This design was run with modified .lib files in place of the original ASAP7 PDK's. Gate delays, capacitances and power were changed (see the excerpt below), so these are not the results of the original ASAP7. The PDK's .lef, .gds and wire RC files are unchanged.

===== src/rtl/hidden_layer_accumulator.sv =====
// Hidden-layer accumulator: drains active-pixel indices from the input queue and
// accumulates one signed ROM weight per hidden node into saturating sums.
module hidden_layer_accumulator #(
  parameter int INPUT_NODES  = 784,
  parameter int HIDDEN_NODES = 16,
  parameter int NODE_W       = 4,
  parameter int WEIGHT_W     = 8,
  parameter int ACC_W        = 16,
  parameter int ADDR_W       = 14
) (
  input  logic                clk,
  input  logic                reset,
  input  logic                start,
  input  logic [9:0]          index_in,
  input  logic                queue_empty,
  output logic                dequeue,
  output logic [ADDR_W-1:0]   weight_addr,
  input  logic [WEIGHT_W-1:0] weight_data,
  output logic                busy,
  output logic                done,
  input  logic [NODE_W-1:0]   rd_node,
  output logic [ACC_W-1:0]    rd_sum
);

  localparam int CNT_W = $clog2(INPUT_NODES + 1);
  localparam int K_W   = NODE_W + 1;

  typedef enum logic [2:0] {
    S_IDLE, S_CLEAR, S_CHECK, S_REQ, S_HOLD, S_LATCH, S_ACC, S_DONE
  } state_t;

  state_t             state_q, state_d;
  logic [CNT_W-1:0]   cnt_q, cnt_d;
  logic [9:0]         idx_q, idx_d;
  logic [K_W-1:0]     node_q, node_d;
  logic [ADDR_W-1:0]  addr_q, addr_d;
  logic [ACC_W-1:0]   acc_q [HIDDEN_NODES];
  logic [ACC_W-1:0]   acc_d [HIDDEN_NODES];

  logic [NODE_W-1:0]  acc_sel;
  logic [ACC_W:0]     sum;
  logic [ACC_W-1:0]   sat;

  // ROM data arrives one cycle after its address, so ACC cycle k adds into node k-1.
  always_comb begin
    acc_sel = NODE_W'(node_q - K_W'(1));
    sum     = {acc_q[acc_sel][ACC_W-1], acc_q[acc_sel]}
            + {{(ACC_W + 1 - WEIGHT_W){weight_data[WEIGHT_W-1]}}, weight_data};
    if (sum[ACC_W] != sum[ACC_W-1]) begin
      sat = {sum[ACC_W], {(ACC_W - 1){~sum[ACC_W]}}};
    end else begin
      sat = sum[ACC_W-1:0];
    end
  end

  always_comb begin
    state_d     = state_q;
    cnt_d       = cnt_q;
    idx_d       = idx_q;
    node_d      = node_q;
    addr_d      = addr_q;
    acc_d       = acc_q;
    dequeue     = 1'b0;
    done        = 1'b0;
    busy        = (state_q != S_IDLE);
    weight_addr = addr_q;
    unique case (state_q)
      S_IDLE: begin
        if (start) state_d = S_CLEAR;
      end
      S_CLEAR: begin
        acc_d   = '{default: '0};
        cnt_d   = '0;
        state_d = S_CHECK;
      end
      S_CHECK: begin
        if (queue_empty || cnt_q == CNT_W'(INPUT_NODES)) state_d = S_DONE;
        else                                             state_d = S_REQ;
      end
      S_REQ: begin
        dequeue = 1'b1;
        state_d = S_HOLD;
      end
      S_HOLD: begin
        cnt_d   = cnt_q + CNT_W'(1);
        state_d = S_LATCH;
      end
      S_LATCH: begin
        idx_d   = index_in;
        node_d  = '0;
        state_d = S_ACC;
      end
      S_ACC: begin
        if (node_q < K_W'(HIDDEN_NODES)) begin
          weight_addr = ADDR_W'(idx_q) * ADDR_W'(HIDDEN_NODES) + ADDR_W'(node_q);
          addr_d      = weight_addr;
        end
        if (node_q != '0) acc_d[acc_sel] = sat;
        if (node_q == K_W'(HIDDEN_NODES)) state_d = S_CHECK;
        else                              node_d  = node_q + K_W'(1);
      end
      S_DONE: begin
        done    = 1'b1;
        state_d = S_IDLE;
      end
      default: state_d = S_IDLE;
    endcase
  end

  always_ff @(posedge clk) begin
    if (reset) begin
      state_q <= S_IDLE;
      cnt_q   <= '0;
      idx_q   <= '0;
      node_q  <= '0;
      addr_q  <= '0;
      acc_q   <= '{default: '0};
    end else begin
      state_q <= state_d;
      cnt_q   <= cnt_d;
      idx_q   <= idx_d;
      node_q  <= node_d;
      addr_q  <= addr_d;
      acc_q   <= acc_d;
    end
  end

  always_comb begin
    rd_sum = '0;
    if (int'(rd_node) < HIDDEN_NODES) rd_sum = acc_q[rd_node];
  end

endmodule

===== config.mk =====
export PLATFORM = asap7
export DESIGN_NAME = hidden_layer_accumulator
export DESIGN_NICKNAME = d
export VERILOG_FILES = /design/src/rtl/hidden_layer_accumulator.sv
export SDC_FILE = /design/constraint.sdc
export NUM_CORES = 1
export LEC_CHECK = 0
export BC_NLDM_LIB_FILES = /design/modified/asap7sc7p5t_AO_RVT_FF_nldm_211120.lib /design/modified/asap7sc7p5t_INVBUF_RVT_FF_nldm_220122.lib /design/modified/asap7sc7p5t_OA_RVT_FF_nldm_211120.lib /design/modified/asap7sc7p5t_SIMPLE_RVT_FF_nldm_211120.lib /design/modified/asap7sc7p5t_SEQ_RVT_FF_nldm_220123.lib
export BUFFER_PORTS_ARGS = -buffer_cell BUFx2_ASAP7_75t_R
export CAP_MARGIN = 10
export CORE_MARGIN = 1
export CORE_UTILIZATION = 53
export CORNER = BC
export CTS_CLUSTER_SIZE = 25
export DETAILED_ROUTE_END_ITERATION = 16
export PLACE_DENSITY = 0.72
export SYNTH_ARGS = -nofsm -noshare
export SYNTH_HDL_FRONTEND = slang
export SYNTH_SLANG_ARGS = --single-unit

===== constraint.sdc =====
# times in ps, capacitances in fF
create_clock -name clk -period 570 [get_ports clk]
set_clock_uncertainty 10 [all_clocks]
set_input_delay 114 -clock clk [delete_from_list [all_inputs] [get_ports clk]]
set_output_delay 114 -clock clk [all_outputs]
set_load 5 [all_outputs]

===== asap7_excerpts/config.mk =====
# Some lines of asap7/config.mk
# A value set with ?= is a default, which the design's own settings replace.
export DONT_USE_CELLS          = *x1p*_ASAP7* *xp*_ASAP7*
export DONT_USE_CELLS          += SDF* ICG*
export IO_PLACER_H             ?= M4
export IO_PLACER_V             ?= M5
export PLACE_DENSITY ?= 0.60
export MIN_ROUTING_LAYER       ?= M2
export MIN_CLK_ROUTING_LAYER   ?= M4
export MAX_ROUTING_LAYER       ?= M7

===== asap7_excerpts/tech.lef =====
# Some lines of asap7/lef/asap7_tech_1x_201209.lef
LAYER M2
  TYPE ROUTING ;
  DIRECTION HORIZONTAL ;
  WIDTH 0.018 ;
  PITCH 0.045 0.036 ;
END M2
LAYER M3
  TYPE ROUTING ;
  DIRECTION VERTICAL ;
  PITCH 0.036 ;
  WIDTH 0.018 ;
END M3
LAYER M4
  TYPE ROUTING ;
  DIRECTION HORIZONTAL ;
  PITCH 0.048 ;
  WIDTH 0.024 ;
END M4
LAYER M5
  TYPE ROUTING ;
  DIRECTION VERTICAL ;
  PITCH 0.048 ;
  WIDTH 0.024 ;
END M5
LAYER M6
  TYPE ROUTING ;
  DIRECTION HORIZONTAL ;
  PITCH 0.064 ;
  WIDTH 0.032 ;
END M6
LAYER M7
  TYPE ROUTING ;
  DIRECTION VERTICAL ;
  PITCH 0.064 ;
  WIDTH 0.032 ;
  TYPE ROUTING ;
  DIRECTION VERTICAL ;
END M7
# Some lines of asap7/lef/asap7sc7p5t_28_R_1x_220121a.lef
SITE asap7sc7p5t
  CLASS CORE ;
  SIZE 0.054 BY 0.270 ;
END asap7sc7p5t

===== asap7_excerpts/setRC.tcl =====
# Some lines of asap7/setRC.tcl
# Resistance in kohm and capacitance in fF, per um of wire. Final timing uses extracted values instead.
set_layer_rc -layer M2 -resistance 4.62311E-02 -capacitance 1.84542E-01
set_layer_rc -layer M3 -resistance 3.63251E-02 -capacitance 1.53955E-01
set_layer_rc -layer M4 -resistance 2.03083E-02 -capacitance 1.89434E-01
set_layer_rc -layer M5 -resistance 1.93005E-02 -capacitance 1.71593E-01
set_layer_rc -layer M6 -resistance 1.18619E-02 -capacitance 1.76146E-01
set_layer_rc -layer M7 -resistance 1.25311E-02 -capacitance 1.47030E-01
set_wire_rc -signal -resistance 3.23151E-02 -capacitance 1.73323E-01
set_wire_rc -clock -resistance 5.13971E-02 -capacitance 1.44549E-01

===== asap7_excerpts/modified/cells.lib =====
/* modified .lib: these are not the original PDK's values */
/* An excerpt, not the whole library; the values are the modified ones that the flow read. It holds,
   for a selection of cell families, the type with the most total area after synthesis of the first
   run. Some cells of the worst setup path after layout of the first run are included. Delay tables
   are given for some arcs of that path, cut to the rows and columns near its slews and loads. Of an
   arc's conditions, only those that set its delay on the path are kept. Further tables are
   examples, with their first few index points only. All files have the units and conditions of the
   first. Everything else is left out. */
/* /design/modified/asap7sc7p5t_AO_RVT_FF_nldm_211120.lib (modified) */
library (asap7sc7p5t_AO_RVT_FF_nldm_211120) {
  delay_model : table_lookup;
  capacitive_load_unit (1,ff);
  leakage_power_unit : "1pW";
  time_unit : "1ps";
  voltage_unit : "1V";
  input_threshold_pct_fall : 50;
  input_threshold_pct_rise : 50;
  nom_voltage : 0.77;
  output_threshold_pct_fall : 50;
  output_threshold_pct_rise : 50;
  slew_lower_threshold_pct_fall : 10;
  slew_lower_threshold_pct_rise : 10;
  slew_upper_threshold_pct_fall : 90;
  slew_upper_threshold_pct_rise : 90;
  lu_table_template (delay_template_7x7_x1) {
    variable_1 : input_net_transition;
    variable_2 : total_output_net_capacitance;
  }
  cell (AO21x1_ASAP7_75t_R) {
    area : 0.08748;
    leakage_power () {
      value : 46.7486;
    }
    pin (Y) {
      direction : output;
      function : "(A1 * A2) + (B)";
      timing () {
        related_pin : "B";
        timing_sense : positive_unate;
        timing_type : combinational;
        when : "(!A1 * A2)";
        cell_rise (delay_template_7x7_x1) {
          index_1 ("10, 20, 40");
          index_2 ("1.44, 2.88, 5.76");
          values ( \
            "10.5932, 13.5801, 19.3761", \
            "12.2387, 15.2554, 21.069", \
            "14.4054, 17.4155, 23.2529" \
          );
        }
      }
    }
    pin (A1) {
      direction : input;
      capacitance : 0.911412;
      rise_capacitance : 0.911412;
      fall_capacitance : 0.899048;
    }
    pin (A2) {
      direction : input;
      capacitance : 0.932234;
      rise_capacitance : 0.932234;
      fall_capacitance : 0.931981;
    }
    pin (B) {
      direction : input;
      capacitance : 0.932661;
      rise_capacitance : 0.921422;
      fall_capacitance : 0.932661;
    }
  }
}
/* /design/modified/asap7sc7p5t_INVBUF_RVT_FF_nldm_220122.lib (modified) */
library (asap7sc7p5t_INVBUF_RVT_FF_nldm_211120) {
  lu_table_template (delay_template_7x7_x1) {
    variable_1 : input_net_transition;
    variable_2 : total_output_net_capacitance;
  }
  cell (BUFx2_ASAP7_75t_R) {
    area : 0.0729;
    leakage_power () {
      value : 53.0569;
    }
    pin (Y) {
      direction : output;
      function : "A";
    }
    pin (A) {
      direction : input;
      capacitance : 0.565501;
      rise_capacitance : 0.565501;
      fall_capacitance : 0.565172;
    }
  }
  cell (BUFx6f_ASAP7_75t_R) {
    area : 0.1458;
    pin (Y) {
      direction : output;
      function : "A";
      timing () {
        related_pin : "A";
        timing_sense : positive_unate;
        timing_type : combinational;
        cell_fall (delay_template_7x7_x1) {
          index_1 ("20, 40, 80");
          index_2 ("46.08, 92.16");
          values ( \
            "28.6285, 43.5778", \
            "32.5383, 47.4853", \
            "38.0854, 53.0716" \
          );
        }
      }
    }
    pin (A) {
      direction : input;
      capacitance : 1.3065;
      rise_capacitance : 1.3065;
      fall_capacitance : 1.30303;
    }
  }
  cell (INVx1_ASAP7_75t_R) {
    area : 0.04374;
    leakage_power () {
      value : 33.5947;
    }
    pin (Y) {
      direction : output;
      function : "!A";
      timing () {
        related_pin : "A";
        timing_sense : negative_unate;
        timing_type : combinational;
        cell_rise (delay_template_7x7_x1) {
          index_1 ("40, 80, 160");
          index_2 ("0.72, 1.44, 2.88");
          values ( \
            "10.4243, 13.8476, 19.2966", \
            "14.0111, 18.7112, 25.9749", \
            "19.2356, 25.4748, 35.1528" \
          );
        }
      }
    }
    pin (A) {
      direction : input;
      capacitance : 0.765762;
      rise_capacitance : 0.765719;
      fall_capacitance : 0.765762;
    }
  }
}
/* /design/modified/asap7sc7p5t_OA_RVT_FF_nldm_211120.lib (modified) */
library (asap7sc7p5t_OA_RVT_FF_nldm_211120) {
  lu_table_template (delay_template_7x7_x1) {
    variable_1 : input_net_transition;
    variable_2 : total_output_net_capacitance;
  }
  power_lut_template (power_template_7x7_x1) {
    variable_1 : input_transition_time;
    variable_2 : total_output_net_capacitance;
  }
  cell (OA211x2_ASAP7_75t_R) {
    area : 0.11664;
    leakage_power () {
      value : 99.9817;
    }
    pin (Y) {
      direction : output;
      function : "(A1 * B * C) + (A2 * B * C)";
      internal_power () {
        related_pin : "C";
        when : "(!A1 * A2 * B)";
        rise_power (power_template_7x7_x1) {
          index_1 ("5, 10");
          index_2 ("1.44, 2.88, 5.76");
          values ( \
            "0.22494, 0.23082, 0.239871", \
            "0.222854, 0.228535, 0.237664" \
          );
        }
      }
    }
    pin (A1) {
      direction : input;
      capacitance : 0.562813;
      rise_capacitance : 0.558105;
      fall_capacitance : 0.562813;
    }
    pin (A2) {
      direction : input;
      capacitance : 0.593236;
      rise_capacitance : 0.59287;
      fall_capacitance : 0.593236;
    }
    pin (B) {
      direction : input;
      capacitance : 0.454498;
      rise_capacitance : 0.454498;
      fall_capacitance : 0.447503;
    }
    pin (C) {
      direction : input;
      capacitance : 0.465151;
      rise_capacitance : 0.465151;
      fall_capacitance : 0.456708;
    }
  }
  cell (OA21x2_ASAP7_75t_R) {
    area : 0.10206;
    pin (Y) {
      direction : output;
      function : "(A1 * B) + (A2 * B)";
      timing () {
        related_pin : "A2";
        timing_sense : positive_unate;
        timing_type : combinational;
        cell_rise (delay_template_7x7_x1) {
          index_1 ("5, 10, 20");
          index_2 ("5.76, 11.52, 23.04");
          values ( \
            "25.4434, 34.5726, 52.2102", \
            "27.0224, 36.165, 53.8186", \
            "30.1522, 39.29, 56.9412" \
          );
        }
      }
    }
    pin (A1) {
      direction : input;
      capacitance : 0.643091;
      rise_capacitance : 0.634525;
      fall_capacitance : 0.643091;
    }
    pin (A2) {
      direction : input;
      capacitance : 0.67443;
      rise_capacitance : 0.67443;
      fall_capacitance : 0.674358;
    }
    pin (B) {
      direction : input;
      capacitance : 0.661774;
      rise_capacitance : 0.661774;
      fall_capacitance : 0.654422;
    }
  }
}
/* /design/modified/asap7sc7p5t_SIMPLE_RVT_FF_nldm_211120.lib (modified) */
library (asap7sc7p5t_SIMPLE_RVT_FF_nldm_250407) {
  lu_table_template (delay_template_7x7) {
    variable_1 : input_net_transition;
    variable_2 : total_output_net_capacitance;
  }
  power_lut_template (power_template_7x7) {
    variable_1 : input_transition_time;
    variable_2 : total_output_net_capacitance;
  }
  cell (AND2x2_ASAP7_75t_R) {
    area : 0.08748;
    cell_leakage_power : 97.7868;
    leakage_power () {
      value : 97.7868;
    }
    pin (Y) {
      direction : output;
      function : "(A * B)";
      timing () {
        related_pin : "A";
        timing_sense : positive_unate;
        timing_type : combinational;
        cell_rise (delay_template_7x7) {
          index_1 ("5, 10");
          index_2 ("1.44, 2.88");
          values ( \
            "10.7017, 12.5341", \
            "11.416, 13.2467" \
          );
        }
      }
    }
    pin (A) {
      direction : input;
      capacitance : 0.588148;
      rise_capacitance : 0.588148;
      fall_capacitance : 0.576405;
    }
    pin (B) {
      direction : input;
      capacitance : 0.600091;
      rise_capacitance : 0.599185;
      fall_capacitance : 0.600091;
    }
  }
  cell (FAx1_ASAP7_75t_R) {
    area : 0.20412;
    pin (CON) {
      direction : output;
      function : "(!A * !B) + (!A * !CI) + (!B * !CI)";
    }
    pin (SN) {
      direction : output;
      function : "(A * B * !CI) + (A * !B * CI) + (!A * B * CI) + (!A * !B * !CI)";
      timing () {
        related_pin : "B";
        timing_sense : non_unate;
        timing_type : combinational;
        cell_fall (delay_template_7x7) {
          index_1 ("10, 20");
          index_2 ("1.44, 2.88, 5.76");
          values ( \
            "33.288, 49.6091, 81.6954", \
            "35.9688, 52.3378, 84.4746" \
          );
        }
      }
    }
    pin (A) {
      direction : input;
      capacitance : 2.32934;
      rise_capacitance : 2.32934;
      fall_capacitance : 2.3272;
    }
    pin (B) {
      direction : input;
      capacitance : 2.55586;
      rise_capacitance : 2.55213;
      fall_capacitance : 2.55586;
    }
    pin (CI) {
      direction : input;
      capacitance : 1.88247;
      rise_capacitance : 1.87991;
      fall_capacitance : 1.88247;
    }
  }
  cell (MAJx2_ASAP7_75t_R) {
    area : 0.13122;
    cell_leakage_power : 140.326;
    leakage_power () {
      value : 140.326;
    }
    pin (Y) {
      direction : output;
      function : "(A * B) + (A * C) + (B * C)";
    }
    pin (A) {
      direction : input;
      capacitance : 0.752501;
      rise_capacitance : 0.752501;
      fall_capacitance : 0.752153;
    }
    pin (B) {
      direction : input;
      capacitance : 1.4258;
      rise_capacitance : 1.4132;
      fall_capacitance : 1.4258;
    }
    pin (C) {
      direction : input;
      capacitance : 1.22785;
      rise_capacitance : 1.22494;
      fall_capacitance : 1.22785;
    }
  }
  cell (NAND2x1_ASAP7_75t_R) {
    area : 0.08748;
    cell_leakage_power : 46.7346;
    leakage_power () {
      value : 46.7346;
    }
    pin (Y) {
      direction : output;
      function : "(!A) + (!B)";
      timing () {
        related_pin : "A";
        timing_sense : negative_unate;
        timing_type : combinational;
        cell_rise (delay_template_7x7) {
          index_1 ("5, 10");
          index_2 ("0.72, 1.44");
          values ( \
            "5.73866, 7.22033", \
            "6.95155, 8.44207" \
          );
        }
      }
      internal_power () {
        related_pin : "B";
        rise_power (power_template_7x7) {
          index_1 ("5, 10, 20");
          index_2 ("0.72, 1.44");
          values ( \
            "0.344459, 0.376605", \
            "0.314167, 0.342057", \
            "0.303458, 0.320143" \
          );
        }
      }
    }
    pin (A) {
      direction : input;
      capacitance : 1.2732;
      rise_capacitance : 1.2732;
      fall_capacitance : 1.23347;
    }
    pin (B) {
      direction : input;
      capacitance : 1.27505;
      rise_capacitance : 1.27315;
      fall_capacitance : 1.27505;
    }
  }
  cell (NOR2x1_ASAP7_75t_R) {
    area : 0.08748;
    cell_leakage_power : 39.9094;
    leakage_power () {
      value : 39.9094;
    }
    pin (Y) {
      direction : output;
      function : "(!A * !B)";
      timing () {
        related_pin : "B";
        timing_sense : negative_unate;
        timing_type : combinational;
        cell_fall (delay_template_7x7) {
          index_1 ("20, 40");
          index_2 ("1.44, 2.88");
          values ( \
            "8.79841, 12.0199", \
            "11.178, 15.4057" \
          );
        }
      }
    }
    pin (A) {
      direction : input;
      capacitance : 1.12212;
      rise_capacitance : 1.08433;
      fall_capacitance : 1.12212;
    }
    pin (B) {
      direction : input;
      capacitance : 1.13732;
      rise_capacitance : 1.13732;
      fall_capacitance : 1.1353;
    }
  }
  cell (OR2x2_ASAP7_75t_R) {
    area : 0.08748;
    pin (Y) {
      direction : output;
      function : "(A) + (B)";
      timing () {
        related_pin : "B";
        timing_sense : positive_unate;
        timing_type : combinational;
        cell_rise (delay_template_7x7) {
          index_1 ("10, 20, 40");
          index_2 ("1.44, 2.88, 5.76");
          values ( \
            "9.62752, 11.1287, 13.7818", \
            "11.4044, 12.9038, 15.5583", \
            "13.8772, 15.4172, 18.1144" \
          );
        }
      }
    }
    pin (A) {
      direction : input;
      capacitance : 0.717649;
      rise_capacitance : 0.701889;
      fall_capacitance : 0.717649;
    }
    pin (B) {
      direction : input;
      capacitance : 0.715053;
      rise_capacitance : 0.715053;
      fall_capacitance : 0.714339;
    }
  }
  cell (OR3x1_ASAP7_75t_R) {
    area : 0.08748;
    cell_leakage_power : 45.1402;
    leakage_power () {
      value : 45.1402;
    }
    pin (Y) {
      direction : output;
      function : "(A) + (B) + (C)";
    }
    pin (A) {
      direction : input;
      capacitance : 0.817119;
      rise_capacitance : 0.817119;
      fall_capacitance : 0.815584;
    }
    pin (B) {
      direction : input;
      capacitance : 0.766484;
      rise_capacitance : 0.751825;
      fall_capacitance : 0.766484;
    }
    pin (C) {
      direction : input;
      capacitance : 0.807835;
      rise_capacitance : 0.791454;
      fall_capacitance : 0.807835;
    }
  }
  cell (XNOR2x2_ASAP7_75t_R) {
    area : 0.16038;
    cell_leakage_power : 106.512;
    leakage_power () {
      value : 106.512;
    }
    pin (Y) {
      direction : output;
      function : "(A * B) + (!A * !B)";
      timing () {
        related_pin : "A";
        timing_sense : non_unate;
        timing_type : combinational;
        cell_rise (delay_template_7x7) {
          index_1 ("5, 10, 20");
          index_2 ("1.44, 2.88");
          values ( \
            "19.4912, 21.6225", \
            "20.5773, 22.7137", \
            "22.4781, 24.6118" \
          );
        }
      }
    }
    pin (A) {
      direction : input;
      capacitance : 1.29869;
      rise_capacitance : 1.291;
      fall_capacitance : 1.29869;
    }
    pin (B) {
      direction : input;
      capacitance : 1.21721;
      rise_capacitance : 1.21721;
      fall_capacitance : 1.10186;
    }
  }
}
/* /design/modified/asap7sc7p5t_SEQ_RVT_FF_nldm_220123.lib (modified) */
library (asap7sc7p5t_SEQ_RVT_FF_nldm_220123) {
  lu_table_template (delay_template_7x7) {
    variable_1 : input_net_transition;
    variable_2 : total_output_net_capacitance;
  }
  power_lut_template (passive_power_template_7x1) {
    variable_1 : input_transition_time;
  }
  cell (DFFHQNx1_ASAP7_75t_R) {
    area : 0.2916;
    leakage_power () {
      value : 161.247;
    }
    pin (QN) {
      direction : output;
      function : "IQN";
    }
    pin (CLK) {
      direction : input;
      capacitance : 0.600311;
      rise_capacitance : 0.595066;
      fall_capacitance : 0.600311;
      internal_power () {
        when : "(!D * !QN)";
        fall_power (passive_power_template_7x1) {
          index_1 ("5, 10, 20");
          values ( \
            "0.642345, 0.63716, 0.632546" \
          );
        }
      }
    }
    pin (D) {
      direction : input;
      capacitance : 0.714552;
      rise_capacitance : 0.714552;
      fall_capacitance : 0.712144;
    }
    ff (IQN,IQNN) {
      clocked_on : "CLK";
      next_state : "!D";
    }
  }
  cell (DFFHQNx3_ASAP7_75t_R) {
    area : 0.32076;
    pin (QN) {
      direction : output;
      function : "IQN";
      timing () {
        related_pin : "CLK";
        timing_sense : non_unate;
        timing_type : rising_edge;
        cell_fall (delay_template_7x7) {
          index_1 ("10, 20, 40");
          index_2 ("5.76, 11.52");
          values ( \
            "56.0784, 64.429", \
            "58.8273, 67.1793", \
            "62.7642, 71.1176" \
          );
        }
      }
    }
    pin (CLK) {
      direction : input;
      capacitance : 0.6005;
      rise_capacitance : 0.595714;
      fall_capacitance : 0.6005;
    }
    pin (D) {
      direction : input;
      capacitance : 0.714887;
      rise_capacitance : 0.714887;
      fall_capacitance : 0.712443;
    }
    ff (IQN,IQNN) {
      clocked_on : "CLK";
      next_state : "!D";
    }
  }
}

(results with the modified .lib)
The excerpt's cells in the synthesized netlist of the first run
{"cell": "DFFHQNx1", "count": 298, "area_um2": 86.897}
{"cell": "OA211x2", "count": 257, "area_um2": 29.976}
{"cell": "NAND2x1", "count": 285, "area_um2": 24.932}
{"cell": "AND2x2", "count": 195, "area_um2": 17.059}
{"cell": "OR3x1", "count": 177, "area_um2": 15.484}
{"cell": "BUFx2", "count": 192, "area_um2": 13.997}
{"cell": "AO21x1", "count": 104, "area_um2": 9.098}
{"cell": "INVx1", "count": 200, "area_um2": 8.748}
{"cell": "NOR2x1", "count": 94, "area_um2": 8.223}
{"cell": "OR2x2", "count": 62, "area_um2": 5.424}
{"cell": "OA21x2", "count": 47, "area_um2": 4.797}
{"cell": "XNOR2x2", "count": 25, "area_um2": 4.010}
{"cell": "BUFx6f", "count": 10, "area_um2": 1.458}
{"cell": "MAJx2", "count": 10, "area_um2": 1.312}
{"cell": "FAx1", "count": 2, "area_um2": 0.408}
{"cell": "other types (28)", "count": 436, "area_um2": 54.835}
{"cell": "all cells", "count": 2394, "area_um2": 286.657}

Worst setup path after layout of the first run, arc by arc
Extracted parasitics: loads include the wires, and delays are computed at the effective capacitance, not at the whole load.
{"block": "layout_launch", "path_kind": "reg2reg", "launch_clock_arrival_ps": 54.8}
{"cell": "DFFHQNx3", "arc": "CLK->QN", "edges": "rise->fall", "wire_delay_in_ps": 0.0, "in_slew_ps": 11.4, "load_fF": 11.12, "cell_delay_ps": 63.7, "out_arrival_ps": 118.5}
{"cell": "BUFx6f", "arc": "A->Y", "edges": "fall->fall", "wire_delay_in_ps": 1.0, "in_slew_ps": 38.6, "load_fF": 65.69, "cell_delay_ps": 21.9, "out_arrival_ps": 141.4}
{"cell": "OA211x2", "arc": "A1->Y", "edges": "fall->fall", "wire_delay_in_ps": 49.8, "in_slew_ps": 159.2, "load_fF": 1.55, "cell_delay_ps": 52.5, "out_arrival_ps": 243.7}
{"cell": "AOI211x1", "arc": "B->Y", "edges": "fall->rise", "wire_delay_in_ps": 0.1, "in_slew_ps": 15.2, "load_fF": 4.28, "cell_delay_ps": 18.7, "out_arrival_ps": 262.5}
{"cell": "OR2x2", "arc": "B->Y", "edges": "rise->rise", "wire_delay_in_ps": 1.5, "in_slew_ps": 38.8, "load_fF": 0.99, "cell_delay_ps": 13.2, "out_arrival_ps": 277.2}
{"cell": "OA21x2", "arc": "A2->Y", "edges": "rise->rise", "wire_delay_in_ps": 0.1, "in_slew_ps": 4.8, "load_fF": 6.87, "cell_delay_ps": 26.8, "out_arrival_ps": 304.2}
{"cell": "NOR2x1", "arc": "B->Y", "edges": "rise->fall", "wire_delay_in_ps": 0.6, "in_slew_ps": 28.9, "load_fF": 2.73, "cell_delay_ps": 13.0, "out_arrival_ps": 317.9}
{"cell": "OA211x2", "arc": "A1->Y", "edges": "fall->fall", "wire_delay_in_ps": 0.2, "in_slew_ps": 19.0, "load_fF": 1.55, "cell_delay_ps": 29.4, "out_arrival_ps": 347.4}
{"cell": "OA21x2", "arc": "A2->Y", "edges": "fall->fall", "wire_delay_in_ps": 0.1, "in_slew_ps": 13.1, "load_fF": 3.16, "cell_delay_ps": 25.2, "out_arrival_ps": 372.7}
{"cell": "AO21x1", "arc": "A2->Y", "edges": "fall->fall", "wire_delay_in_ps": 0.3, "in_slew_ps": 14.5, "load_fF": 3.45, "cell_delay_ps": 17.7, "out_arrival_ps": 390.7}
{"cell": "AOI22x1", "arc": "A2->Y", "edges": "fall->rise", "wire_delay_in_ps": 0.2, "in_slew_ps": 16.0, "load_fF": 1.07, "cell_delay_ps": 9.4, "out_arrival_ps": 400.3}
{"cell": "AO21x1", "arc": "B->Y", "edges": "rise->rise", "wire_delay_in_ps": 0.1, "in_slew_ps": 14.5, "load_fF": 2.67, "cell_delay_ps": 13.8, "out_arrival_ps": 414.1}
{"cell": "FAx1", "arc": "B->SN", "edges": "rise->fall", "wire_delay_in_ps": 0.3, "in_slew_ps": 15.3, "load_fF": 2.39, "cell_delay_ps": 45.2, "out_arrival_ps": 459.6}
{"cell": "INVx1", "arc": "A->Y", "edges": "fall->rise", "wire_delay_in_ps": 0.2, "in_slew_ps": 47.2, "load_fF": 2.13, "cell_delay_ps": 17.4, "out_arrival_ps": 477.2}
{"cell": "NOR2x1", "arc": "A->Y", "edges": "rise->fall", "wire_delay_in_ps": 0.2, "in_slew_ps": 21.9, "load_fF": 1.53, "cell_delay_ps": 10.5, "out_arrival_ps": 487.8}
{"cell": "OA211x2", "arc": "B->Y", "edges": "fall->fall", "wire_delay_in_ps": 0.1, "in_slew_ps": 11.4, "load_fF": 0.96, "cell_delay_ps": 30.6, "out_arrival_ps": 518.5}
{"cell": "AO21x1", "arc": "B->Y", "edges": "fall->fall", "wire_delay_in_ps": 0.1, "in_slew_ps": 11.3, "load_fF": 0.95, "cell_delay_ps": 12.9, "out_arrival_ps": 531.5}
{"cell": "OA22x2", "arc": "A2->Y", "edges": "fall->fall", "wire_delay_in_ps": 0.1, "in_slew_ps": 6.4, "load_fF": 18.66, "cell_delay_ps": 38.6, "out_arrival_ps": 570.3}
{"cell": "AO32x1", "arc": "B2->Y", "edges": "fall->fall", "wire_delay_in_ps": 13.8, "in_slew_ps": 77.5, "load_fF": 0.74, "cell_delay_ps": 29.9, "out_arrival_ps": 613.9}
{"block": "layout_path_end", "arrival_ps": 613.9, "required_ps": 611.0, "slack_ps": -2.9}

(results with the modified .lib)
==> metrics.md, run 1 <==
| Metric | Value |
|---|---|
| Critical R2R Launch | `node_q[1]$_SDFFE_PP0P_` |
| Via count | `22600` |
| Levels on crit path | `18` |
| Worst-path cell chain | `BUFx6f, OA211x2, AOI211x1, OR2x2, OA21x2, NOR2x1, OA211x2, OA21x2, AO21x1, AOI22x1, AO21x1, FAx1, INVx1, NOR2x1, OA211x2, AO21x1, OA22x2, AO32x1` |
| Yosys cell types | `43` |
| Ant diodes | `0` |
| Multi-input logic area | `173 µm²` |
| Worst hold margin | `28.2 ps` |
| Clk pin slew, worst setup/hold paths | `12 ps` |
| Largest net degree at the start of global routing | `102` |
| RSZ-0062 raised after global routing | `no` |
| Row Count | `85` |
| Setup crit end | `acc_q[11]$_SDFFE_PP0P_` |
| Ports | `59` |
| Asr flop ratio synth | `0` |
| Reg area | `86.9 µm²` |
| # setup viols final | `2` |
| Commonest non-fill, non-tap cells in the layout | `296 x DFFHQNx1, 285 x NAND2x1, 257 x OA211x2` |
| Tot GR Track Use | `0.140` |
| Critical path class | `reg -> reg` |
| Final Power | `1.82 mW` |
| Die width | `25.3 µm` |
| Post-synthesis simple-gate area fraction | `0.291` |
| Minimum clock period | `573 ps` |
| Period utilization | `1.01` |
| Routed length on M4 | `1170 µm` |
| Synth area leader | `DFFHQNx1` |
| Avg Vias per Cell | `9.12` |
| Synth area leaders | `DFFHQNx1 30%, OA211x2 10%, NAND2x1 8.7%, OAI22x1 8.5%, AND2x2 6.0%` |
| Share of synthesized cell area in full adder, half adder and majority cells | `0.00600` |
| Reg2Reg Depth | `18` |
| Later-pin clock latency in the skew report | `58 ps` |
| R2R Setup Slk | `-3 ps` |
| Place WS | `39.7 ps` |
| Worst Hold Class | `reg -> reg` |
| CTS Buffer Depth | `3` |
| Max IR drop VDD | `2.92 mV` |
| Hold buffers post-CTS | `0` |
| Relative slew slack | `0.323` |
| Share of layout cells above drive strength 1 | `0.339` |
| DRC viols | `0` |
| WL M3 | `3650 µm` |
| Crit Path Max Fanout | `63` |
| Final Util | `0.548` |
| Slowest Stage Delay on Critical Path | `64 ps` |
| Clk root buf | `BUFx8` |
| Required time worst endpoint | `611 ps` |
| Initial Utilization | `0.538` |
| Overflow after GRT | `0` |
| YS warnings | `1` |
| Avg WL per Cell | `3.10 µm` |
| Clock buffer count from CTS | `19` |
| TritonCTS clock tree | `built` |
| Post-CTS resize count | `0` |
| Xor/xnor share of the synthesized area | `0.0168` |
| CP Launch Point | `node_q[1]$_SDFFE_PP0P_` |
| First-pass GRT wire length | `11200 µm` |
| Worst setup margin | `-2.95 ps` |
| Syn Nets | `2422` |
| Slowest CP cell | `DFFHQNx3` |
| Largest family of logic cells by synthesized area | `simple AND/OR/NAND/NOR gates` |
| Layout Area Growth over Synthesis | `1.79%` |
| Hold Violations, Final | `0` |
| Failing checks | `negative setup slack` |
| CP endpoint kind | `flop` |
| Status | `finished, violations left` |
| Core ar. | `533 µm²` |
| Commonest non-fill, non-tap cell in the layout | `DFFHQNx1` |
| Max Slew Vio Count | `0` |
| Vias in the first global route | `19400` |
| Synthesized netlist cell count | `2394` |
| Post-synthesis compound-gate area fraction | `0.291` |
| H-tree depth | `1` |
| Worst Setup Start Kind | `flop` |
| Setup TNS | `-3.15 ps` |
| Routed Antenna Nets | `0` |
| Power per cell area | `6230 mW/mm²` |
| Syn Area/Cell | `0.120 µm²` |
| DP HPWL | `5060 µm` |
| Top Family by Delay on Critical Path | `compound AO/OA/AOI/OAI gates` |
| Nets | `2330` |
| Clock tree sinks | `298` |
| Port-buffer cells | `58` |
| WP buf/inv | `2` |
| RD Place Congestion | `0.609` |
| Post-synth top area share | `0.303` |
| Die Area | `638 µm²` |
| Fillcell total | `2728` |
| Post-synth top flop | `DFFHQNx1` |
| Drt initial violations | `551` |
| Peak Freq | `1750 MHz` |
| Post-CTS setup buffer count | `0` |
| R2R Path End | `acc_q[11]$_SDFFE_PP0P_` |
| TritonRoute pass-1 iters | `6` |
| Leakage | `175 nW` |
| Total Wirelength | `7700 µm` |
| Die Span Y | `25.3 µm` |
| Yosys reg bits | `298` |
| Seq/Total Area, Yosys | `0.303` |
| CP arrival | `614 ps` |
| Wl on M2 | `2700 µm` |
| Post-Syn Area | `287 µm²` |
| Max Cap Viol | `0` |
| Worst slew pin tran | `217 ps` |
through the flow:
stage	cells	area [µm²]
after floorplan	2394	287
after CTS	2482	291
after global placement	2449	284
final	2483	292
after global routing	2483	292
after detailed placement	2450	284
layout make-up:
cell class,instances,share of cell area
flip-flops and latches,298,0.298
clock inverters,6,0.00240
inverters,202,0.0305
repair buffers,112,0.0353
well taps,170,0.0170
multi-input cells,1669,0.594
clock buffers,26,0.0229
synthesized netlist by cell type (all sizes together), types with 22 or more instances:
cell / n
AND2: 195
AND3: 83
AO21: 114
AOI21: 31
BUF: 225
DFFHQN: 298
INV: 202
NAND2: 285
NOR2: 94
OA21: 47
OA211: 257
OAI21: 22
OAI22: 167
OR2: 62
OR3: 177
XNOR2: 25
metal layers:
metal / global-route usage / vias up / share of wire
M4: 0.0370 / 168 / 0.15
M5: 0.0178 / 11 / 0.020
M3: 0.280 / 2044 / 0.47
M7: 0.00218 / - / 0.0019
M1: - / 8120 / -
M2: 0.340 / 12300 / 0.35
M6: 0.000390 / 7 / 0.0013
flip-flops by register name, summed over array words and instances, names as in the netlist:
| signal | count |
|---|---|
| node_q | 5 |
| acc_q | 256 |
| state_q | 3 |
| cnt_q | 10 |
| idx_q | 10 |
| addr_q | 14 |
worst min-delay path by stage:
stage / cells past startpoint / from / endpoint / slack [ps]
3_3_place_gp: 1 / acc_q[40]$_SDFFE_PP0P_ / acc_q[40]$_SDFFE_PP0P_ / 28
5_1_grt: 1 / acc_q[24]$_SDFFE_PP0P_ / acc_q[24]$_SDFFE_PP0P_ / 29
2_1_floorplan: 1 / acc_q[24]$_SDFFE_PP0P_ / acc_q[24]$_SDFFE_PP0P_ / 26
6_report: 1 / acc_q[168]$_SDFFE_PP0P_ / acc_q[168]$_SDFFE_PP0P_ / 28
4_1_cts: 1 / acc_q[168]$_SDFFE_PP0P_ / acc_q[168]$_SDFFE_PP0P_ / 28
3_5_place_dp: 1 / acc_q[152]$_SDFFE_PP0P_ / acc_q[152]$_SDFFE_PP0P_ / 27
cells by family after synthesis:
group | Yosys count
AOI/OAI and AO/OA | 688
and+or+nand+nor | 939
DFF | 298
buffers and inverters | 427
adders and majority gates | 12
xor gates and xnor gates | 30
power by group:
group / total (mW) / switching, mW / leakage [nW] / internal (mW)
sequential: 0.706 / 0.00588 / 52.8 / 0.700
combinational: 0.373 / 0.251 / 118 / 0.121
clock: 0.739 / 0.324 / 4.36 / 0.415
Power figures use the tool's default switching activity.
==> run 2, diff against run 1 <==
--- a/config.mk
+++ b/config.mk
@@ -5,6 +5,7 @@
 export SDC_FILE = /design/constraint.sdc
 export NUM_CORES = 1
 export LEC_CHECK = 0
+export ABC_AREA = 1
 export BC_NLDM_LIB_FILES = /design/modified/asap7sc7p5t_AO_RVT_FF_nldm_211120.lib /design/modified/asap7sc7p5t_INVBUF_RVT_FF_nldm_220122.lib /design/modified/asap7sc7p5t_OA_RVT_FF_nldm_211120.lib /design/modified/asap7sc7p5t_SIMPLE_RVT_FF_nldm_211120.lib /design/modified/asap7sc7p5t_SEQ_RVT_FF_nldm_220123.lib
 export BUFFER_PORTS_ARGS = -buffer_cell BUFx2_ASAP7_75t_R
 export CAP_MARGIN = 10
(results with the modified .lib)
==> run 2 against run 1 <==
The run ends with max-slew violations unresolved. Critical path depth increased by 4. Setup slack improved by 32 ps. Register-to-register slack gained 32 ps. Wire length rose by 7.0%. Core utilization grew 0.068 points. Sequential power shrank 0.7%. Global-route usage increased by 0.56 points. Sequential share of layout area down 1.3 points. Clock-buffer cell count decreased by 4. Sequential cell count unchanged. Largest cell class unchanged. Highest routed layer unchanged.
==> metrics.md, run 2 <==
| Metric | Value |
|---|---|
| Hold buffers post-CTS | `0 (unchanged)` |
| WP buf/inv | `3 (was 2)` |
| Clk pin slew, worst setup/hold paths | `14 ps (was 12 ps)` |
| Hold Violations, Final | `0 (unchanged)` |
| Clk root buf | `BUFx8 (unchanged)` |
| Yosys reg bits | `298 (unchanged)` |
| Slowest Stage Delay on Critical Path | `57 ps (was 64 ps)` |
| Status | `finished, violations left (unchanged)` |
| Die Span Y | `25.7 µm (was 25.3 µm)` |
| Max Cap Viol | `0 (unchanged)` |
| Minimum clock period | `541 ps (was 573 ps)` |
| Most common cell in the netlist | `NAND2x1 (was DFFHQNx1)` |
| Slowest CP cell | `OAI21x1 (was DFFHQNx3)` |
| Post-CTS resize count | `0 (unchanged)` |
| Synthesized netlist cell count | `2557 (was 2394)` |
| DRC viols | `0 (unchanged)` |
| Clock buffer count from CTS | `19 (unchanged)` |
| Tot GR Track Use | `0.145 (was 0.140)` |
| Worst hold margin | `35.6 ps (was 28.2 ps)` |
| Worst Setup Start Kind | `flop (unchanged)` |
| Vias in the first global route | `19900 (was 19400)` |
| Most used cell, CP | `AND2x2` |
| Synth area leaders | `DFFHQNx1 29%, NAND2x1 10%, AO21x1 8.7%, AOI21x1 6.9%, NOR2x1 6.5% (was DFFHQNx1 30%, OA211x2 10%, NAND2x1 8.7%, OAI22x1 8.5%, AND2x2 6.0%)` |
| Later-pin clock latency in the skew report | `58 ps (about the same)` |
| TritonRoute pass-1 iters | `5 (was 6)` |
| DP HPWL | `5330 µm (was 5060 µm)` |
| Layout Area Growth over Synthesis | `2.24% (was 1.79%)` |
| # setup viols final | `0 (was 2)` |
| Leakage | `160 nW (was 175 nW)` |
| Yosys cell types | `43 (unchanged)` |
| Peak Freq | `1850 MHz (was 1750 MHz)` |
| Total Wirelength | `8240 µm (was 7700 µm)` |
| Max IR drop VDD | `2.66 mV (was 2.92 mV)` |
| CTS Buffer Depth | `3 (unchanged)` |
| Seq/Total Area, Yosys | `0.292 (was 0.303)` |
| Commonest non-fill, non-tap cells in the layout | `352 x NAND2x1, 315 x INVx1, 298 x DFFHQNx1 (was 296 x DFFHQNx1, 285 x NAND2x1, 257 x OA211x2)` |
| Share of layout cells above drive strength 1 | `0.182 (was 0.339)` |
| Avg Vias per Cell | `8.63 (was 9.12)` |
| Routed Antenna Nets | `0 (unchanged)` |
| Final Util | `0.548 (about the same)` |
| Nets | `2517 (was 2330)` |
| Via count | `23100 (was 22600)` |
| Ant diodes | `0 (unchanged)` |
| Worst-path cell chain | `BUFx3, NAND2x2, NOR2x1, NOR2x2, BUFx6f, NAND3x1, NAND3x1, AND3x1, NOR2x2, AND2x2, AOI21x1, NOR2x1, NAND2x1, AO21x1, OA21x2, FAx1, AND2x2, INVx1, OAI21x1, AND2x2, AO21x1, AND2x2 (was BUFx6f, OA211x2, AOI211x1, OR2x2, OA21x2, NOR2x1, OA211x2, OA21x2, AO21x1, AOI22x1, AO21x1, FAx1, INVx1, NOR2x1, OA211x2, AO21x1, OA22x2, AO32x1)` |
| Dpl cell area | `297 µm² (was 284 µm²)` |
| TritonCTS clock tree | `built (unchanged)` |
| Worst slew pin tran | `326 ps (was 217 ps)` |
| Core ar. | `556 µm² (was 533 µm²)` |
| Drt initial violations | `525 (was 551)` |
| Overflow after GRT | `0 (unchanged)` |
| Max Slew Vio Count | `7 (was 0)` |
| Failing checks | `max-slew violations (was negative setup slack)` |
| Fillcell total | `2895 (was 2728)` |
| Post-CTS setup buffer count | `0 (unchanged)` |
| Synth area leader | `DFFHQNx1 (unchanged)` |
| Syn Area/Cell | `0.117 µm² (was 0.120 µm²)` |
| Fin area | `305 µm² (was 292 µm²)` |
| RSZ-0062 raised after global routing | `no (unchanged)` |
| Setup TNS | `0 ps (was -3.15 ps)` |
| Die width | `25.7 µm (was 25.3 µm)` |
| Post-synth top flop | `DFFHQNx1 (unchanged)` |
| H-tree depth | `1 (unchanged)` |
| Port-buffer cells | `58 (unchanged)` |
| Row Count | `87 (was 85)` |
| Largest net degree at the start of global routing | `75 (was 102)` |
| Avg WL per Cell | `3.08 µm (was 3.10 µm)` |
| Required time worst endpoint | `611 ps (about the same)` |
| Ports | `59 (unchanged)` |
| Critical path class | `reg -> reg (unchanged)` |
| R2R Setup Slk | `29 ps (was -3 ps)` |
| YS warnings | `1 (unchanged)` |
| Crit Path Max Fanout | `16 (was 63)` |
| Worst Hold Class | `reg -> reg (unchanged)` |
| First-pass GRT wire length | `12000 µm (was 11200 µm)` |
| Die Area | `661 µm² (was 638 µm²)` |
| Top cells by count, synth | `352 x NAND2x1, 318 x INVx1, 298 x DFFHQNx1, 295 x AO21x1, 220 x NOR2x1 (was 298 x DFFHQNx1, 285 x NAND2x1, 257 x OA211x2, 200 x INVx1, 195 x AND2x2)` |
| Power per cell area | `6250 mW/mm² (was 6230 mW/mm²)` |
| Clock tree sinks | `298 (unchanged)` |
| Asr flop ratio synth | `0 (unchanged)` |
| Post-synth top area share | `0.292 (was 0.303)` |
| Top Registers | `acc_q: 256 flops, addr_q: 14 flops (unchanged)` |
| CP endpoint kind | `flop (unchanged)` |
| Commonest non-fill, non-tap cell in the layout | `NAND2x1 (was DFFHQNx1)` |
| RD Place Congestion | `0.613 (was 0.609)` |
| Top Family by Delay on Critical Path | `simple AND/OR/NAND/NOR gates (was compound AO/OA/AOI/OAI gates)` |
| Period utilization | `0.949 (was 1.01)` |
| Initial Utilization | `0.536 (was 0.538)` |
| Max FFs per register | `256 (unchanged)` |
| Biggest register | `acc_q (unchanged)` |
| Syn Nets | `2585 (was 2422)` |
| Post-Syn Area | `298 µm² (was 287 µm²)` |
| CP arrival | `582 ps (was 614 ps)` |
| Relative slew slack | `-0.0178 (was 0.323)` |
| Final Power | `1.90 mW (was 1.82 mW)` |
## run 2: per-stage QoR
stage	worst slack (ps)	cells
CTS	42.1	2673
global placement	39.0	2637
floorplan	106	2557
detailed placement	40.0	2642
global route	14.5	2673
finish	29.3	2673
## run 2: cell type report
class	instances	area (µm²)	share of cell area
well taps	174	5.07	0.0167
multi-input cells	1740	180	0.592
clock inverters	9	1.28	0.00421
flip-flops and latches	298	86.9	0.285
inverters	319	14.0	0.0461
clock buffers	22	6.23	0.0204
repair buffers	111	10.9	0.0357
## run 2: worst min-delay path, delay by kind of cell (launching register included)
kind	cells	cell delay, ps
and+or+nand+nor	1	11
AOI/OAI and AO/OA	1	9
DFF	1	38
## run 2: worst paths after layout
kind,endpoint,start,depth (start not counted)
min,addr_q[11]$_SDFF_PP0_,addr_q[11]$_SDFF_PP0_,2
min reg2reg,addr_q[11]$_SDFF_PP0_,addr_q[11]$_SDFF_PP0_,2
max,acc_q[33]$_SDFFE_PP0P_,node_q[0]$_SDFFE_PP0P_,22
max reg2reg,acc_q[33]$_SDFFE_PP0P_,node_q[0]$_SDFFE_PP0P_,22
## run 2: kinds of logic after synthesis
| family | synth area share |
|---|---|
| adders and majority gates | 0.00137 |
| buffers and inverters | 0.104 |
| xor gates and xnor gates | 0.00489 |
| DFF | 0.292 |
| and+or+nand+nor | 0.312 |
| AOI/OAI and AO/OA | 0.286 |
## run 2: per-layer routing
metal / part of all wire / global-route usage / wire, µm
M5: 0.026 / 0.0263 / 216
M7: 0.00061 / 0.000755 / 5
M6: 0.00061 / 0.000750 / 5
M4: 0.14 / 0.0346 / 1180
M2: 0.36 / 0.352 / 2930
M3: 0.47 / 0.291 / 3900
## run 2: report_power, final
part	switching (mW)	internal [mW]	leakage [nW]	total [mW]
combinational	0.342	0.119	103	0.461
sequential	0.00348	0.697	52.6	0.701
clock	0.345	0.398	4.51	0.743
total	0.690	1.21	160	1.90
==> run 3, diff against run 2 <==
--- a/config.mk
+++ b/config.mk
@@ -9,12 +9,11 @@
 export BC_NLDM_LIB_FILES = /design/modified/asap7sc7p5t_AO_RVT_FF_nldm_211120.lib /design/modified/asap7sc7p5t_INVBUF_RVT_FF_nldm_220122.lib /design/modified/asap7sc7p5t_OA_RVT_FF_nldm_211120.lib /design/modified/asap7sc7p5t_SIMPLE_RVT_FF_nldm_211120.lib /design/modified/asap7sc7p5t_SEQ_RVT_FF_nldm_220123.lib
 export BUFFER_PORTS_ARGS = -buffer_cell BUFx2_ASAP7_75t_R
 export CAP_MARGIN = 10
-export CORE_MARGIN = 1
 export CORE_UTILIZATION = 53
 export CORNER = BC
 export CTS_CLUSTER_SIZE = 25
 export DETAILED_ROUTE_END_ITERATION = 16
-export PLACE_DENSITY = 0.72
+export PLACE_DENSITY = 0.83
 export SYNTH_ARGS = -nofsm -noshare
 export SYNTH_HDL_FRONTEND = slang
 export SYNTH_SLANG_ARGS = --single-unit
(results with the modified .lib)
==> run 3 against run 2 <==
The run still ends with max-slew violations unresolved. Fmax down 3.5%. Core utilization grew 0.068 points. Worst hold slack improved by 0.66 ps. Sequential share of layout area barely moved. Setup slack lost 20 ps. Critical path depth up 1. Non-clock buffer count is 3 higher. Final cell count increased by 0.15%. Clock-buffer cell count rose by 3. Sequential power hardly changed. Combinational power decreased by 0.9%. Global-route usage decreased by 0.25 points. Critical path type unchanged.
==> metrics.md, run 3 (synthesis gave the netlist of run 2 again) <==
| Metric | Value |
|---|---|
| Status | `finished, violations left (unchanged)` |
| Failing checks | `max-slew violations (unchanged)` |
| Worst Setup Start Kind | `flop (unchanged)` |
| TritonRoute pass-1 iters | `4 (was 5)` |
| Required time worst endpoint | `600 ps (was 611 ps)` |
| Max IR drop VDD | `2.78 mV (was 2.66 mV)` |
| Multi-input logic area | `180 µm² (unchanged)` |
| M2 usage | `0.321 (was 0.352)` |
| Switching part of the total | `0.351 (was 0.362)` |
| Post-CTS resize count | `0 (unchanged)` |
| Port-buffer cells | `58 (unchanged)` |
| Slowest CP cell | `AO21x1 (was OAI21x1)` |
| Fillcell total | `2620 (was 2895)` |
| Commonest non-fill, non-tap cell in the layout | `NAND2x1 (unchanged)` |
| NetSw | `0.683 mW (was 0.690 mW)` |
| Nets | `2519 (was 2517)` |
| Period utilization | `0.983 (was 0.949)` |
| Vias in the first global route | `20200 (was 19900)` |
| Overflow after GRT | `0 (unchanged)` |
| Die Span Y | `25.7 µm (unchanged)` |
| First-pass GRT wire length | `11800 µm (was 12000 µm)` |
| Drt initial violations | `647 (was 525)` |
| Total Wirelength | `8070 µm (was 8240 µm)` |
| Minimum clock period | `560 ps (was 541 ps)` |
| Comb pwr share | `0.235 (was 0.242)` |
| Max Slew Vio Count | `27 (was 7)` |
| Worst-path cell chain | `BUFx6f, NAND2x2, NOR2x1, NOR2x2, BUFx3, NAND3x1, NAND3x1, NAND2x1, NOR2x1, OR2x2, NOR2x1, NAND2x1, NOR2x1, NAND2x1, AO21x1, OA21x2, FAx1, NOR2x1, BUFx3, INVx1, AO21x1, NAND2x1, AOI21x1 (was BUFx3, NAND2x2, NOR2x1, NOR2x2, BUFx6f, NAND3x1, NAND3x1, AND3x1, NOR2x2, AND2x2, AOI21x1, NOR2x1, NAND2x1, AO21x1, OA21x2, FAx1, AND2x2, INVx1, OAI21x1, AND2x2, AO21x1, AND2x2)` |
| Relative slew slack | `-0.198 (was -0.0178)` |
| Most used cell, CP | `NOR2x1 (was AND2x2)` |
| Power per cell area | `6390 mW/mm² (was 6250 mW/mm²)` |
| CTS Buffer Depth | `3 (unchanged)` |
| Share of layout cells above drive strength 1 | `0.183 (was 0.182)` |
| Register share of total power | `0.359 (was 0.368)` |
| Setup TNS | `0 ps (unchanged)` |
| Crit Path Max Fanout | `30 (was 16)` |
| Max Cap Viol | `0 (unchanged)` |
| CP endpoint kind | `flop (unchanged)` |
| Clk pin slew, worst setup/hold paths | `15 ps (was 14 ps)` |
| Later-pin clock latency in the skew report | `59 ps (was 58 ps)` |
| Biggest register | `acc_q (unchanged)` |
| Commonest non-fill, non-tap cells in the layout | `352 x NAND2x1, 315 x INVx1, 298 x DFFHQNx1 (unchanged)` |
| Ant diodes | `0 (unchanged)` |
| Final Power | `1.95 mW (was 1.90 mW)` |
| Hold buffers post-CTS | `0 (unchanged)` |
| RSZ-0062 raised after global routing | `no (unchanged)` |
| Via count | `23000 (was 23100)` |
| Gr busiest metal | `M2 (unchanged)` |
| Reg area | `86.9 µm² (unchanged)` |
| Peak Freq | `1780 MHz (was 1850 MHz)` |
| Clock buffer count from CTS | `18 (was 19)` |
| Slowest Stage Delay on Critical Path | `63 ps (was 57 ps)` |
| CP arrival | `590 ps (was 582 ps)` |
| Max FFs per register | `256 (unchanged)` |
| Layout Area Growth over Synthesis | `2.36% (was 2.24%)` |
| Routed Antenna Nets | `0 (unchanged)` |
| Critical path class | `reg -> reg (unchanged)` |
| Tot GR Track Use | `0.143 (was 0.145)` |
| Internal | `1.27 mW (was 1.21 mW)` |
| TritonCTS clock tree | `built (unchanged)` |
| Top Registers | `acc_q: 256 flops, addr_q: 14 flops (unchanged)` |
| Hold Violations, Final | `0 (unchanged)` |
| Row Count | `87 (unchanged)` |
| Clock power share | `0.406 (was 0.390)` |
| Worst slew pin tran | `383 ps (was 326 ps)` |
| # setup viols final | `0 (unchanged)` |
| Leakage | `160 nW (about the same)` |
| H-tree depth | `1 (unchanged)` |
| DRC viols | `0 (unchanged)` |
| Ports | `59 (unchanged)` |
| Worst Hold Class | `reg -> reg (unchanged)` |
| DP HPWL | `5170 µm (was 5330 µm)` |
| Die width | `25.7 µm (unchanged)` |
| Largest net degree at the start of global routing | `82 (was 75)` |
| Post-CTS setup buffer count | `0 (unchanged)` |
| RD Place Congestion | `0.630 (was 0.613)` |
| Clock tree sinks | `298 (unchanged)` |
| Avg WL per Cell | `3.02 µm (was 3.08 µm)` |
| Die Area | `661 µm² (unchanged)` |
| GR Util M4 | `0.0537 (was 0.0346)` |
| Avg Vias per Cell | `8.61 (was 8.63)` |
| Initial Utilization | `0.536 (unchanged)` |
| M3 Use GR | `0.293 (was 0.291)` |
| Clk root buf | `BUFx8 (unchanged)` |
| Core ar. | `556 µm² (unchanged)` |
## run 3: per-layer routing
| metal | share of wire | routed length [µm] | vias up |
|---|---|---|---|
| M7 | 0.00050 | 4 | - |
| M1 | - | - | 8266 |
| M6 | 0.00012 | 1 | 2 |
| M4 | 0.18 | 1470 | 242 |
| M2 | 0.31 | 2520 | 12200 |
| M3 | 0.48 | 3880 | 2296 |
| M5 | 0.025 | 205 | 7 |
## run 3: power groups by stage
| stage | sequential (mW) | clock, mW | combinational [mW] |
|---|---|---|---|
| after floorplan | 0.721 | 0 | 0.396 |
| after global placement | 0.724 | 0 | 0.429 |
| after detailed placement | 0.724 | 0 | 0.444 |
| after CTS | 0.703 | 0.785 | 0.445 |
| after global routing | 0.700 | 0.808 | 0.462 |
| final | 0.701 | 0.791 | 0.457 |
## run 3: path summary, 6_finish.rpt
path,startpoint,to,slack (ps),depth (start not counted)
hold reg to reg,cnt_q[5]$_SDFFE_PP0P_,cnt_q[5]$_SDFFE_PP0P_,36,2
hold / removal,cnt_q[5]$_SDFFE_PP0P_,cnt_q[5]$_SDFFE_PP0P_,36,2
setup reg to reg,node_q[1]$_SDFFE_PP0P_,acc_q[88]$_SDFFE_PP0P_,10,23
setup / recovery,node_q[1]$_SDFFE_PP0P_,acc_q[88]$_SDFFE_PP0P_,10,23
## run 3: final cells by class
class,instances,share of cell area
clock buffers,25,0.0236
clock inverters,7,0.00268
inverters,319,0.0460
multi-input cells,1740,0.591
flip-flops and latches,298,0.285
well taps,174,0.0166
repair buffers,114,0.0353
## run 3: stage by stage
step                      setup slack (ps)  cell area (µm²)  utilization  hold WS [ps]  instances
after floorplan                        106              298            -          34.1       2557
after detailed placement              22.4              297        0.534          36.1       2644
after global routing                  2.13              305        0.549          37.9       2677
final                                 9.51              305        0.549          36.3       2677
after CTS                             20.5              305        0.549          36.4       2676
after global placement                26.8              296        0.532          34.9       2639
## run 3: critical path: cells and delay by family, from the launching register on
family                   cells  cell delay [ps]
adder cells (fa/ha/maj)      1               42
buffers and inverters        4               96
AO/OA/AOI/OAI                4              103
flip-flops                   1               41
AND/OR/NAND/NOR             14              208
